===== src/rtl/multicycle_adder_sub_if.sv =====
// Operand/result handshake bundle for the multi-cycle adder/subtractor.
// The slave side is the arithmetic block, the master side is the operand source and result consumer.
interface multicycle_adder_sub_if #(parameter int WIDTH = 16);
  logic             in_valid;
  logic             in_ready;
  logic [WIDTH-1:0] op_a;
  logic [WIDTH-1:0] op_b;
  logic [1:0]       mode;
  logic             out_valid;
  logic             out_ready;
  logic [WIDTH-1:0] sum;
  logic             carry_out;
  logic             overflow;
  logic             busy;

  modport slave (
    input  in_valid, op_a, op_b, mode, out_ready,
    output in_ready, out_valid, sum, carry_out, overflow, busy
  );

  modport master (
    output in_valid, op_a, op_b, mode, out_ready,
    input  in_ready, out_valid, sum, carry_out, overflow, busy
  );
endinterface


===== src/rtl/multicycle_adder_sub.sv =====
// Digit-serial adder/subtractor with accumulator: one DIGIT-wide slice per clock,
// valid/ready on both sides, carry-out and signed overflow reported with the result.
module multicycle_adder_sub #(
  parameter int WIDTH = 16,
  parameter int DIGIT = 4
) (
  input  logic                  clk,
  input  logic                  rst_n,
  multicycle_adder_sub_if.slave bus
);
  localparam int NSLICE = WIDTH / DIGIT;
  localparam int CW     = (NSLICE > 1) ? $clog2(NSLICE) : 1;

  localparam logic [1:0] M_SUB = 2'b01;
  localparam logic [1:0] M_ACC = 2'b10;
  localparam logic [1:0] M_CLR = 2'b11;

  typedef enum logic [1:0] {IDLE, CALC, DONE} state_t;

  state_t           state;
  logic [WIDTH-1:0] a_q, b_q, acc, sum_q;
  logic             carry_q, is_acc;
  logic [CW-1:0]    cnt;
  logic             in_ready_q, out_valid_q, busy_q, cout_q, ovf_q;

  logic [DIGIT-1:0] a_sl, b_sl;
  logic [DIGIT:0]   sl_sum;
  logic [WIDTH-1:0] sum_nxt;
  logic             msb_cin, last;

  always_comb begin
    a_sl    = a_q[cnt*DIGIT +: DIGIT];
    b_sl    = b_q[cnt*DIGIT +: DIGIT];
    sl_sum  = {1'b0, a_sl} + {1'b0, b_sl} + carry_q;
    sum_nxt = sum_q;
    sum_nxt[cnt*DIGIT +: DIGIT] = sl_sum[DIGIT-1:0];
    // carry into the MSB recovered from the MSB's own sum bit, independent of DIGIT
    msb_cin = a_q[WIDTH-1] ^ b_q[WIDTH-1] ^ sum_nxt[WIDTH-1];
    last    = (cnt == CW'(NSLICE - 1));
  end

  always_ff @(posedge clk or negedge rst_n) begin
    if (!rst_n) begin
      state       <= IDLE;
      a_q         <= '0;
      b_q         <= '0;
      acc         <= '0;
      sum_q       <= '0;
      carry_q     <= 1'b0;
      is_acc      <= 1'b0;
      cnt         <= '0;
      in_ready_q  <= 1'b0;
      out_valid_q <= 1'b0;
      busy_q      <= 1'b0;
      cout_q      <= 1'b0;
      ovf_q       <= 1'b0;
    end else begin
      case (state)
        IDLE: begin
          in_ready_q <= 1'b1;
          if (bus.in_valid && in_ready_q) begin
            if (bus.mode == M_CLR) begin
              acc <= '0;
            end else begin
              a_q        <= bus.op_a;
              b_q        <= (bus.mode == M_SUB) ? ~bus.op_b :
                            (bus.mode == M_ACC) ? acc : bus.op_b;
              carry_q    <= (bus.mode == M_SUB);
              is_acc     <= (bus.mode == M_ACC);
              cnt        <= '0;
              state      <= CALC;
              in_ready_q <= 1'b0;
              busy_q     <= 1'b1;
            end
          end
        end
        CALC: begin
          sum_q   <= sum_nxt;
          carry_q <= sl_sum[DIGIT];
          if (last) begin
            cout_q      <= sl_sum[DIGIT];
            ovf_q       <= msb_cin ^ sl_sum[DIGIT];
            out_valid_q <= 1'b1;
            state       <= DONE;
            if (is_acc) acc <= sum_nxt;
          end else begin
            cnt <= cnt + 1'b1;
          end
        end
        DONE: begin
          if (bus.out_ready) begin
            out_valid_q <= 1'b0;
            busy_q      <= 1'b0;
            in_ready_q  <= 1'b1;
            state       <= IDLE;
          end
        end
        default: state <= IDLE;
      endcase
    end
  end

  assign bus.in_ready  = in_ready_q;
  assign bus.out_valid = out_valid_q;
  assign bus.sum       = sum_q;
  assign bus.carry_out = cout_q;
  assign bus.overflow  = ovf_q;
  assign bus.busy      = busy_q;
endmodule

===== src/flat_wrapper.sv =====
// flat-port wrapper written by rule: the top's interface ports become plain ports
module multicycle_adder_sub_flat 
#(
  parameter int WIDTH = 16,
  parameter int DIGIT = 4
)
  (clk, rst_n, bus_in_valid, bus_op_a, bus_op_b, bus_mode, bus_out_ready, bus_in_ready, bus_out_valid, bus_sum, bus_carry_out, bus_overflow, bus_busy);
  multicycle_adder_sub_if #(.WIDTH(WIDTH)) bus_i ();
  input  logic clk;
  input  logic rst_n;
  input wire logic [$bits(bus_i.in_valid)-1:0] bus_in_valid;
  input wire logic [$bits(bus_i.op_a)-1:0] bus_op_a;
  input wire logic [$bits(bus_i.op_b)-1:0] bus_op_b;
  input wire logic [$bits(bus_i.mode)-1:0] bus_mode;
  input wire logic [$bits(bus_i.out_ready)-1:0] bus_out_ready;
  output wire logic [$bits(bus_i.in_ready)-1:0] bus_in_ready;
  output wire logic [$bits(bus_i.out_valid)-1:0] bus_out_valid;
  output wire logic [$bits(bus_i.sum)-1:0] bus_sum;
  output wire logic [$bits(bus_i.carry_out)-1:0] bus_carry_out;
  output wire logic [$bits(bus_i.overflow)-1:0] bus_overflow;
  output wire logic [$bits(bus_i.busy)-1:0] bus_busy;
  assign bus_i.in_valid = bus_in_valid;
  assign bus_i.op_a = bus_op_a;
  assign bus_i.op_b = bus_op_b;
  assign bus_i.mode = bus_mode;
  assign bus_i.out_ready = bus_out_ready;
  assign bus_in_ready = bus_i.in_ready;
  assign bus_out_valid = bus_i.out_valid;
  assign bus_sum = bus_i.sum;
  assign bus_carry_out = bus_i.carry_out;
  assign bus_overflow = bus_i.overflow;
  assign bus_busy = bus_i.busy;
  multicycle_adder_sub #(.WIDTH(WIDTH), .DIGIT(DIGIT)) u_core (.clk(clk), .rst_n(rst_n), .bus(bus_i));
endmodule

===== config.mk =====
export PLATFORM = asap7
export DESIGN_NAME = multicycle_adder_sub_flat
export DESIGN_NICKNAME = d
export VERILOG_FILES = /design/src/rtl/multicycle_adder_sub_if.sv /design/src/rtl/multicycle_adder_sub.sv /design/src/flat_wrapper.sv
export SDC_FILE = /design/constraint.sdc
export NUM_CORES = 1
export LEC_CHECK = 0
export BUFFER_PORTS_ARGS = -buffer_cell BUFx2_ASAP7_75t_R
export CELL_PAD_IN_SITES_DETAIL_PLACEMENT = 2
export CELL_PAD_IN_SITES_GLOBAL_PLACEMENT = 2
export CORE_AREA = 1 1 16.3 12.7
export CORNER = TC
export CTS_CLUSTER_DIAMETER = 15
export DETAILED_ROUTE_END_ITERATION = 7
export DIE_AREA = 0 0 17.3 13.7
export GPL_TIMING_DRIVEN = 0
export PLACE_DENSITY_LB_ADDON = 0.1
export SETUP_SLACK_MARGIN = 20.0
export SKIP_LAST_GASP = 1
export SLEW_MARGIN = 20
export SYNTH_ARGS = -nofsm -noshare
export SYNTH_HDL_FRONTEND = slang
export SYNTH_SLANG_ARGS = --single-unit
export TNS_END_PERCENT = 50

===== constraint.sdc =====
# times in ps, capacitances in fF
create_clock -name clk -period 600 [get_ports clk]
set_input_delay 0 -clock clk [delete_from_list [all_inputs] [get_ports clk]]
set_output_delay 0 -clock clk [all_outputs]
set_load 2 [all_outputs]

==> results.txt, run 1 <==
The run finished with clean final reports. For the worst-skew pair, the clock arrives at the later sink with an insertion delay of ~65 ps. The final routed wire length divided by cell count came out at around 2.4 um. The minimum setup slack among reg-to-reg paths is approximately 80 ps. The maximum operating frequency is between 1500 and 2000 MHz. The sequential cell fraction of total power came out at 0.269. At the pin with the least slew margin, the transition time is roughly 90 ps. The total number of H-tree levels came out at 3. The standard-cell row count came out at 43.

The clock sink count is between 70 and 80. The critical path is of the reg -> reg type. Of the cells placed in the final design, the portion with a size suffix greater than 1 is 0.431.

The setup fix buffers added after clock tree synthesis came out at 0. The post-route cell area came out at between 80 and 90 sq um. Traced cell by cell, the critical path runs through BUFx6f > BUFx3 > BUFx2 > NAND2x1 > OA211x2 > AO21x1 > FAx1 > INVx1 > FAx1 > INVx1 > OA21x2 > OR4x1 > AO22x1 > OR4x1 > AO31x2. The worst voltage drop across the vdd grid is 0.00476 V.

The total count of max-transition violations in the final report is 0. The number of diodes added for antenna fixing is 0. Input and output buffers added on the ports amount to 56. The wire length of the first global-routing pass came out at a little under 3000 um. Summed over all nets, the switching power comes to between 0.0004 and 0.0005 W. The portion of synthesized cell area occupied by the leading cell type came out at 0.416. The HPWL after detailed placement is 1370 um.

The starting density of the core is 0.387. The sum of overflow across all layers after global routing came out at 0. For the worst setup path, the data required time is ~660 ps.

The routed length on M4 is roughly 120 um. The top-level I/O count came out at 59. The count of placed standard cells in the final layout, fillers left out is between 800 and 900. The signed area change from the synthesized netlist to the final layout is 26.6%. The total iterations of the first detailed-routing run is 3.

The worst endpoint data arrival time is about 580 ps. The count of vias placed by the detailed router came out at 5459. The area after detailed placement came out at a little under 80 sq um.

The worst register-to-register path ends at u_core.bus.overflow$_DFFE_PN0P_. For this design the ratio of total power to cell area is 12800 mW/mm^2. In this run the remaining antenna-violating nets after routing total 0. The die area is between 200 and 250 sq um. The worst setup path is captured at a flop.

The floorplan core area is roughly 180 sq um. The first routing iteration left 74 violations. In this run the deepest clock path goes through 2 buffers. Setup repair after global routing left no endpoint under its margin. Buffers inserted during clock tree synthesis total 9. The highest net fanout along the worst path is 10. The x dimension of the die came out at 17.3 um. The slowest stage of the critical path is the DFFASRHQNx1 cell. The number of maximum-capacitance violations is 0. The biggest area contributor in the post-synthesis netlist is DFFASRHQNx1. The die is ~14 um tall.

For this run, the share of the core covered by cells in the final layout is 0.490. The static leakage is between 50 and 60 nW. The tightest min-delay check is of the in -> async type. The average size of a mapped cell is 0.142 sq um. The headroom to the max-slew limit came out at 0.716. The final critical delay including setup and external delays came out at about 520 ps.

The share of async-settable or async-resettable flops after synthesis came out at 1.00. The worst register-to-register path begins at u_core.cnt[1]$_DFFE_PN0P_. The aggregate negative setup slack came out at 0 ps. For this run, the leading register cell type out of synthesis is DFFASRHQNx1.

The net switching fraction of the power is 0.442. Grouping stages by cell kind, the critical path spends the most delay in buffers and inverters. The cell total after placement came out at approximately 700. Setup violations remaining at the end of the flow were counted as 0.

Sorting the synthesized cells by area gives the leading types as DFFASRHQNx1 (42%), AO21x1 (6.9%), NAND2x1 (6.3%). The clock input transition at the sequential cells of the worst setup and hold paths is 26 ps. In this run the worst setup path begins at u_core.cnt[1]$_DFFE_PN0P_. TritonCTS built the clock tree. The part of the Yosys area used for sequential elements came out at 0.416. The post-placement setup slack came out at around 82 ps. The internal portion of total power came out at 0.000619 W. The last weighted congestion value of the routability-driven placer is around 0.56.

The worst reg2reg path depth is 15. In this run the clock root is driven by a BUFx4. The ratio of final minimum period to clock period is 0.867.

The cell area after synthesis is ~68 sq um. The via count of the first global-routing pass is ~5400. The worst setup skew after layout came out at between 4 and 5 ps. The final routed DRC violation total came out at 0. For this run, the total global-route usage over all layers was measured as 0.0985. The maximum number of pins on one net before global-route repair came out at 36. The combinational cell fraction of total power came out at 0.648.

The total M3 wirelength after detailed routing is between 900 and 1000 um. The distinct cell type count after synthesis came out at 37. The count of filler cells inserted in the layout came out at ~1200. The gate count after technology mapping is around 480. The critical path contains buffers and inverters numbering 5 combined. The post-detailed-route via-to-cell ratio came out at just under 7. The proportion of power drawn by the clock network came out at 0.083.

The highest cell delay on the worst timing path is 61 ps. Once routing completed, OpenROAD measured the worst setup slack at roughly 80 ps. The total number of nets in the final design came out at around 750. After synthesis the netlist holds a flip-flop and latch count of 75. The number of synthesis warnings came out at 1. The final hold violation count came out at 0. After detailed routing, the wire length on M2 is a little under 800 um. The worst setup path is launched from a flop. The total wirelength of the detailed-routed design is 1890 um.
-- worst register-to-register path: stages (launching register included) --
cell         delay (ps)
DFFASRHQNx1          61
BUFx6f               25
BUFx3                29
BUFx2                44
NAND2x1              15
OA211x2              36
AO21x1               29
FAx1                 31
INVx1                23
FAx1                 32
INVx1                24
OA21x2               23
OR4x1                51
AO22x1               34
OR4x1                41
AO31x2               21
-- registers in the layout, summed over array words and instances (netlist names), 2 cells and up --
name,cells
u_core.a_q,16
u_core.b_q,16
u_core.acc,16
u_core.cnt,2
u_core.state,2
u_core.bus.sum,16
-- kinds of logic after synthesis --
logic type               share of synthesized area
AO/OA/AOI/OAI                                0.274
XOR/XNOR                                    0.0445
adder cells (fa/ha/maj)                    0.00980
buffers and inverters                       0.0756
flip-flops                                   0.416
other                                     0.000639
AND/OR/NAND/NOR                              0.180
-- per-stage QoR --
step,total power [W],hold WS [ps]
after floorplan,0.000870,-21.2
after CTS,0.00111,0.171
after global routing,0.00116,1.12
after detailed placement,0.000998,7.10
after global placement,0.000989,24.7
final,0.00111,2.78
-- worst max-delay path by stage --
| stage | endpoint | depth (start not counted) |
|---|---|---|
| after global placement | u_core.bus.overflow$_DFFE_PN0P_ | 15 |
| final | u_core.bus.overflow$_DFFE_PN0P_ | 15 |
| after CTS | u_core.bus.overflow$_DFFE_PN0P_ | 15 |
| after floorplan | u_core.bus.overflow$_DFFE_PN0P_ | 15 |
| after detailed placement | u_core.bus.overflow$_DFFE_PN0P_ | 15 |
| after global routing | u_core.bus.overflow$_DFFE_PN0P_ | 15 |
-- timing repair --
item | CTS | global route
hold buffers | 77 | 8
endpoints found under the hold margin | 112 | 8
gates resized for setup | 0 | 0
-- Yosys cell counts (all sizes together), types with 16 or more instances --
| master | instances |
|---|---|
| AND2 | 17 |
| AND3 | 16 |
| AO21 | 54 |
| BUF | 32 |
| DFFASRHQN | 75 |
| INV | 50 |
| NAND2 | 49 |
| NOR2 | 25 |
| OA21 | 23 |
| OA211 | 31 |
| OAI21 | 22 |
| XOR2 | 16 |
-- layout by cell type (no fill, tap or decap), drive strengths merged, types with 8 or more instances in the layout --
cell type,netlist,layout
OAI21,22,22
OR2,14,14
OA211,31,31
TIEHI,1,75
NOR2,25,25
DFFASRHQN,75,75
BUF,32,186
OR4,8,8
AND3,16,16
XOR2,16,16
NAND2,49,49
AO21,54,54
INV,50,54
AND2,17,17
OA21,23,23
-- metal layers --
metal  up-vias  share of wire  global-route usage
M1        2016              -                   -
M2        3166           0.41               0.230
M3         230           0.50               0.199
M4          47          0.065              0.0266
M5           0          0.023              0.0234
M6           0              0                   0
M7           -              0                   0
-- final cells by class --
class | count | area [sq um] | share of cell area
Inverter | 50 | 2.26 | 0.0261
Multi-Input combinational cell | 325 | 34.8 | 0.402
Timing Repair Buffer | 143 | 10.9 | 0.126
Clock inverter | 4 | 0.321 | 0.00370
Tap cell | 86 | 2.51 | 0.0290
Clock buffer | 11 | 1.17 | 0.0135
Sequential cell | 75 | 28.4 | 0.328
Buffer | 32 | 2.92 | 0.0337
Tie cell | 75 | 3.28 | 0.0379
-- power by group through the flow --
stage / registers [W] / logic (W) / clock network [W]
detailed placement: 0.000304 / 0.000694 / 0
finish: 0.000299 / 0.000719 / 0.0000916
global route: 0.000304 / 0.000755 / 0.0000985
CTS: 0.000299 / 0.000717 / 0.0000940
floorplan: 0.000294 / 0.000576 / 0
global placement: 0.000303 / 0.000686 / 0
Power figures use the tool's default switching activity.
==> run 2: changes to the inputs <==
--- a/config.mk
+++ b/config.mk
@@ -14,6 +14,8 @@
 export DETAILED_ROUTE_END_ITERATION = 7
 export DIE_AREA = 0 0 17.3 13.7
 export GPL_TIMING_DRIVEN = 0
+export HOLD_SLACK_MARGIN = 10.0
+export MAX_ROUTING_LAYER = M5
 export PLACE_DENSITY_LB_ADDON = 0.1
 export SETUP_SLACK_MARGIN = 20.0
 export SKIP_LAST_GASP = 1
==> run 2 against run 1 <==
- combinational power grew 1%
- wire length is 4.6% higher
- final cell count is 2.5% higher
- critical path type unchanged
- critical endpoint unchanged
- largest power group unchanged
==> results.txt, run 2 (synthesis gave the netlist of run 1 again) <==
The class of the tightest hold or removal check is in -> reg. The path length in cells of the critical path is 15 (unchanged). The worst voltage drop across the vdd grid was 0.00528 V (+11%). The clock sink count was 75 (unchanged).

The run finished with clean final reports. The count of antenna-violating nets left after detailed routing came out at 0 (unchanged). The wire length of the first global-routing pass came out at 3070 um (+5.2%). The total routing usage reported by global routing is 0.134 (+0.0360).

The via count of the first global-routing pass is 5522 (+3.1%). Setup repair after global routing left no endpoint under its margin. The nature of the critical path endpoint is a flop. The static leakage was 60.0 nW (+2.8%). The starting density of the core came out at 0.387 (unchanged). The standard-cell row count was 43 (unchanged). The highest net fanout along the worst path came to 10 (unchanged). The die area was 237 sq um (unchanged).

The count of endpoints failing setup in the final report was 0 (unchanged). The post-detailed-route via-to-cell ratio is 6.85 (+0.49%). The x dimension of the die came to 17.3 um (unchanged). The element type at the critical path start is a flop. The post-route cell area was 88.0 sq um (+1.7%). The post-cts resize count came out at 0 (unchanged). The signal on the critical path passes through BUFx6f > BUFx3 > BUFx2 > NAND2x1 > OA211x2 > AO21x1 > FAx1 > INVx1 > FAx1 > INVx1 > OA21x2 > OR4x1 > AO22x1 > OR4x1 > AO31x2. The power density normalized to cell area came out at 12700 mW/mm^2 (-0.74%). The worst reg2reg path depth came out at 15 (unchanged). The maximum number of pins on one net before global-route repair came out at 36 (unchanged). The total count of max-transition violations in the final report is 0 (unchanged).

The count of hold-fix buffers inserted at cts came out at 105 (+36%). The critical path in this run is classified as reg -> reg. The final routed wire length divided by cell count is 2.41 um (+2.1%). The total iterations of the first detailed-routing run came to 3 (unchanged). The setup fix buffers added after clock tree synthesis is 0 (unchanged). The count of vias placed by the detailed router came out at 5623 (+3.0%). The detailed placer's ending HPWL came out at 1370 um (unchanged). The area after detailed placement came out at 78.9 sq um (unchanged). The top-level I/O count came out at 59 (unchanged).

The total number of nets in the final design was 771 (+2.7%). The clock input transition at the sequential cells of the worst setup and hold paths is 26 ps (about the same). The ratio of final minimum period to clock period is 0.871 (+0.00324).

In the layout the commonest cells are BUFx2 (187), DFFASRHQNx1 (75), TIEHIx1 (75). The sum of overflow across all layers after global routing is 0 (unchanged). The tree is rooted in a BUFx4. Along the worst hold path, the cell count comes to 5. The pin slew with the least headroom to its limit came out at 98.4 ps (+7.63 ps).

The final routed DRC violation total is 0 (unchanged). The last weighted congestion value of the routability-driven placer came to 0.618 (+10%). The signed area change from the synthesized netlist to the final layout came out at 28.7%.

The aggregate negative setup slack is 0 ps (unchanged). The number of maximum-capacitance violations came to 0 (unchanged). The count of filler cells inserted in the layout is 1211 (+0.25%). The maximum root-to-sink buffer count came to 2 (unchanged). The number of buffers inserted during clock tree synthesis is 9 (unchanged).

The buffers plus inverters on the worst setup path came out at 5 (unchanged). The worst setup skew after layout is 4.62 ps (+0.238 ps). TritonCTS built the clock tree. The total number of H-tree levels is 3 (unchanged). The total wirelength of the detailed-routed design came to 1980 um (+4.6%).

The share of layout cells above drive strength 1 came out at 0.446 (+0.0155). The floorplan core area is 177 sq um (unchanged). The final critical delay including setup and external delays is 522 ps (+1.95 ps). The number of buffers added on ports is 56 (unchanged). The largest individual stage delay along the critical path comes from the cell DFFASRHQNx1. The gate family responsible for the most delay along the worst path is buffers and inverters. The clock insertion delay at the later pin of the skew report is 66 ps (about the same). The highest cell delay on the worst timing path came out at 62 ps (about the same).

The final hold violation count is 0 (unchanged). The overall die height is 13.7 um (unchanged). The worst endpoint data arrival time was 584 ps (+3 ps).

The critical path required time is 662 ps (about the same). Leaving out fill and tap cells, the most frequent cell in the layout is BUFx2. The headroom to the max-slew limit is 0.693 (-0.0238). The maximum operating frequency came to 1910 MHz (-0.37%). The number of design-rule violations left by the first detailed-router iteration is 78 (+5.4%). The number of diodes added for antenna fixing is 0 (unchanged).
==> run 2: per-stage QoR <==
step | utilization | cells | total power (W) | setup WS, ps | hold WS (ps)
global route | 0.498 | 821 | 0.00117 | 54.0 | 10.7
floorplan | - | 557 | 0.000870 | 125 | -21.2
finish | 0.498 | 821 | 0.00112 | 77.7 | 10.4
global placement | 0.443 | 699 | 0.000989 | 84.7 | 24.7
detailed placement | 0.446 | 701 | 0.000998 | 82.2 | 7.11
CTS | 0.498 | 821 | 0.00112 | 77.1 | 10.5
==> run 2: path summary, 6_finish.rpt <==
kind                                            from                         endpoint  slack, ps
setup / recovery           u_core.cnt[1]$_DFFE_PN0P_  u_core.bus.overflow$_DFFE_PN0P_         78
hold / removal                          bus_op_b[15]       u_core.b_q[15]$_DFFE_PN0P_         10
setup reg to reg           u_core.cnt[1]$_DFFE_PN0P_  u_core.bus.overflow$_DFFE_PN0P_         78
hold reg to reg            u_core.acc[0]$_DFFE_PN0P_        u_core.acc[0]$_DFFE_PN0P_         55
max in group asynchronous                      rst_n    u_core.bus.sum[8]$_DFFE_PN0P_        492
min in group asynchronous                      rst_n        u_core.a_q[3]$_DFFE_PN0P_         21
==> run 2: worst min-delay path, delay by kind of cell <==
kind | cells | cell delay, ps
buf+inv | 2 | 36
xor+xnor | 1 | 23
compound gates | 2 | 34
==> run 2: cell type report <==
type,instances,area [sq um],share of cell area
buffer,32,2.92,0.0331
clock buffer,11,1.17,0.0132
clock inverter,4,0.321,0.00364
inverter,50,2.26,0.0257
multi-input combinational,325,34.8,0.395
sequential,75,28.4,0.323
tap,86,2.51,0.0285
tie,75,3.28,0.0373
timing repair buffer,163,12.4,0.141
==> run 2: layer usage <==
layer  vias to the layer above  routed length, um  global-route usage
M1                        2056                  -                   -
M2                        3267                816               0.239
M3                         247                990               0.210
M4                          53                125              0.0312
M5                           0                 49              0.0224
M6                           0                  0                   -
M7                           -                  0                   -
==> run 2: report_power, final <==
| part | internal, W | switching, W | leakage, nW | total (W) |
|---|---|---|---|---|
| Sequential | 0.000248 | 0.0000522 | 13.0 | 0.000300 |
| Clock | 0.0000373 | 0.0000556 | 1.74 | 0.0000928 |
| Combinational | 0.000338 | 0.000390 | 45.3 | 0.000728 |
| Total | 0.000622 | 0.000498 | 60.0 | 0.00112 |
==> run 3: changes to the inputs <==
--- a/config.mk
+++ b/config.mk
@@ -6,17 +6,15 @@
 export NUM_CORES = 1
 export LEC_CHECK = 0
 export BUFFER_PORTS_ARGS = -buffer_cell BUFx2_ASAP7_75t_R
-export CELL_PAD_IN_SITES_DETAIL_PLACEMENT = 2
-export CELL_PAD_IN_SITES_GLOBAL_PLACEMENT = 2
-export CORE_AREA = 1 1 16.3 12.7
+export CORE_AREA = 1 1 13.6 10.7
 export CORNER = TC
 export CTS_CLUSTER_DIAMETER = 15
 export DETAILED_ROUTE_END_ITERATION = 7
-export DIE_AREA = 0 0 17.3 13.7
+export DIE_AREA = 0 0 14.6 11.7
 export GPL_TIMING_DRIVEN = 0
 export HOLD_SLACK_MARGIN = 10.0
 export MAX_ROUTING_LAYER = M5
-export PLACE_DENSITY_LB_ADDON = 0.1
+export PLACE_DENSITY = 0.8
 export SETUP_SLACK_MARGIN = 20.0
 export SKIP_LAST_GASP = 1
 export SLEW_MARGIN = 20
==> run 3 against run 2 <==
- total power down 0.62%
- clock skew is 0.14 ps higher
- design area down 0.36%
- worst setup slack got worse by 7.9 ps
- sequential share of layout area rose by 0.12 points
- hold slack gained 1.7 ps
- largest cell class unchanged
- clock-buffer cell count is the same
- combinational power decreased by 1%
- core utilization up 24 points
- flip-flop and latch count is the same
==> results.txt, run 3 (synthesis gave the netlist of run 1 again) <==
The top-level I/O count was 59 (unchanged). The worst reg2reg path depth came to 15 (unchanged). The total routing usage reported by global routing is 0.151 (+0.0166). The number of cells traversed by the worst hold path is 6 (+1). The total count of max-transition violations in the final report is 0 (unchanged).

The detailed placer's ending HPWL came to 1150 um (-16%). The worst endpoint data arrival time came out at 591 ps (+6 ps). The power density normalized to cell area is 12700 mW/mm^2 (-0.25%). The maximum number of pins on one net before global-route repair is 35 (-2.8%). The clock sink count came out at 75 (unchanged). The ratio of final minimum period to clock period came out at 0.884 (+0.0131). The die area is 171 sq um (-28%). The number of buffers added on ports is 56 (unchanged). The library cells used most frequently in the layout, excluding fill and tap cells, are BUFx2 (187), DFFASRHQNx1 (75), TIEHIx1 (75). The worst voltage drop across the vdd grid was 0.00405 V (-23%). The number of buffers inserted during clock tree synthesis came out at 9 (unchanged).

The signal on the critical path passes through BUFx6f > BUFx3 > BUFx2 > NAND2x1 > OA211x2 > AO21x1 > FAx1 > INVx1 > FAx1 > INVx1 > OA21x2 > OR4x1 > AO22x1 > OR4x1 > AO31x2. The via count of the first global-routing pass is 5111 (-7.4%). The critical path required time came out at 661 ps (about the same). The worst setup skew after layout was 4.76 ps (+0.142 ps). The final routed wire length divided by cell count is 1.94 um (-20%).

The final hold violation count came out at 0 (unchanged). The buffers plus inverters on the worst setup path is 5 (unchanged). The count of vias placed by the detailed router is 5501 (-2.2%). The setup fix buffers added after clock tree synthesis came to 0 (unchanged).

The final critical delay including setup and external delays is 530 ps (+7.85 ps). The count of filler cells inserted in the layout is 598 (-51%). The total number of nets in the final design came out at 771 (unchanged). The path length in cells of the critical path is 15 (unchanged).

The highest cell delay on the worst timing path is 64 ps (+2 ps). The sum of overflow across all layers after global routing came to 0 (unchanged). The floorplan core area came out at 118 sq um (-33%). The path class of the tightest hold or removal check is in -> reg. The total wirelength of the detailed-routed design is 1570 um (-21%). The total iterations of the first detailed-routing run is 4 (+1).

The post-cts resize count is 0 (unchanged). The signed area change from the synthesized netlist to the final layout is 28.2%. The wire length of the first global-routing pass came out at 2520 um (-18%). The number of maximum-capacitance violations is 0 (unchanged). The total power of the final layout came out at 0.00111 W (-0.62%).

The count of antenna-violating nets left after detailed routing is 0 (unchanged). The post-placement setup slack came out at 83.5 ps (+1.28 ps). The number of diodes added for antenna fixing is 0 (unchanged). By startpoint and endpoint, the worst setup path is classified as reg -> reg.

The routed length on M4 came out at 197 um (+58%). The gate family responsible for the most delay along the worst path is buffers and inverters. The headroom to the max-slew limit is 0.751 (+0.0580). The x dimension of the die was 14.6 um (-16%). The last weighted congestion value of the routability-driven placer came to 0.624 (+1.1%).

The total number of H-tree levels came to 3 (unchanged). The aggregate negative setup slack came out at 0 ps (unchanged). The overall die height was 11.7 um (-15%). The clock input transition at the sequential cells of the worst setup and hold paths is 25 ps (about the same). The element type at the critical path start is a flop. The worst-path cell with the longest stage delay is DFFASRHQNx1. In this run the clock root is driven by a BUFx4. The clock insertion delay at the later pin of the skew report is 65 ps (about the same).

The total M3 wirelength after detailed routing is 770 um (-22%). The library cell used most frequently in the layout, excluding fill and tap cells, is BUFx2. The nature of the critical path endpoint is a flop. The pin slew with the least headroom to its limit came out at 79.8 ps (-18.6 ps). The number of design-rule violations left by the first detailed-router iteration came out at 154 (+97%). The highest net fanout along the worst path was 10 (unchanged).

The final critical-path setup slack is 69.8 ps (-7.85 ps). The share of layout cells above drive strength 1 came to 0.447 (+0.000752). The post-detailed-route via-to-cell ratio was 6.83 (-0.35%). The count of endpoints failing setup in the final report is 0 (unchanged).

Setup repair after global routing left no endpoint under its margin. The length of routed wiring on M2 came out at 554 um (-32%). The starting density of the core is 0.578 (+0.191). The maximum operating frequency came out at 1890 MHz (-1.5%). TritonCTS built the clock tree. The standard-cell row count was 35 (-19%). The worst hold margin is 12.1 ps (+1.70 ps). The final routed DRC violation total came out at 0 (unchanged). The flow ran to the end, and the final reports show no timing, DRC or antenna violations. The maximum root-to-sink buffer count came out at 2 (unchanged). The static leakage came out at 60.3 nW (+0.37%).
[run 3: cell count changes in the layout (fill, tap and decap cells not counted)]
cell / delta
BUFx10: +1
BUFx8: -1
INVx3: -1
INVx4: +1
INVx5: +1
[run 3: what timing repair did]
item / CTS / global route
endpoints found under the setup margin: 0 / 0
endpoints found under the hold margin: 113 / 0
hold buffers: 105 / 0
[run 3: routing by layer]
metal  global-route usage  part of all wire  vias to the layer above
M2                  0.275              0.35                     2979
M3                  0.236              0.49                      413
M6                      -                 0                        0
M7                      -                 0                        -
M1                      -                 -                     2057
M5                 0.0258             0.027                        0
M4                 0.0282              0.13                       52
[run 3: path summary, 6_finish.rpt]
check                                           start                              end  slack, ps
hold reg to reg            u_core.acc[11]$_DFFE_PN0P_       u_core.acc[11]$_DFFE_PN0P_         55
setup reg to reg            u_core.cnt[1]$_DFFE_PN0P_  u_core.bus.overflow$_DFFE_PN0P_         70
max in group asynchronous                       rst_n        u_core.cnt[0]$_DFFE_PN0P_        508
hold / removal                            bus_op_b[6]        u_core.b_q[6]$_DFFE_PN0P_         12
setup / recovery            u_core.cnt[1]$_DFFE_PN0P_  u_core.bus.overflow$_DFFE_PN0P_         70
min in group asynchronous                       rst_n        u_core.acc[8]$_DFFE_PN0P_         16
[run 3: where the power goes]
part | leakage [nW] | total, W | internal, W | switching, W
registers | 13.0 | 0.000299 | 0.000248 | 0.0000512
logic | 45.3 | 0.000719 | 0.000338 | 0.000382
clock network | 1.96 | 0.0000955 | 0.0000398 | 0.0000557
[run 3: per-stage QoR]
stage / util / area, sq um / cells
floorplan: - / 71.7 / 557
finish: 0.741 / 87.7 / 806
detailed placement: 0.663 / 78.4 / 685
global route: 0.741 / 87.7 / 806
CTS: 0.741 / 87.7 / 806
global placement: 0.657 / 77.8 / 683
[run 3: layout make-up]
cell class	count	area, sq um	share of cell area
clock buffer	11	1.20	0.0136
multi-input combinational	325	34.8	0.396
clock inverter	5	0.437	0.00499
sequential	75	28.4	0.324
tie	75	3.28	0.0374
timing repair buffer	163	12.4	0.141
inverter	50	2.26	0.0258
tap	70	2.04	0.0233
buffer	32	2.92	0.0332
[run 3: worst min-delay path, stage by stage]
cell	delay [ps]
BUFx2	15
BUFx2	20
NAND2x1	11
OA211x2	23
AO21x1	16
OAI21x1	9
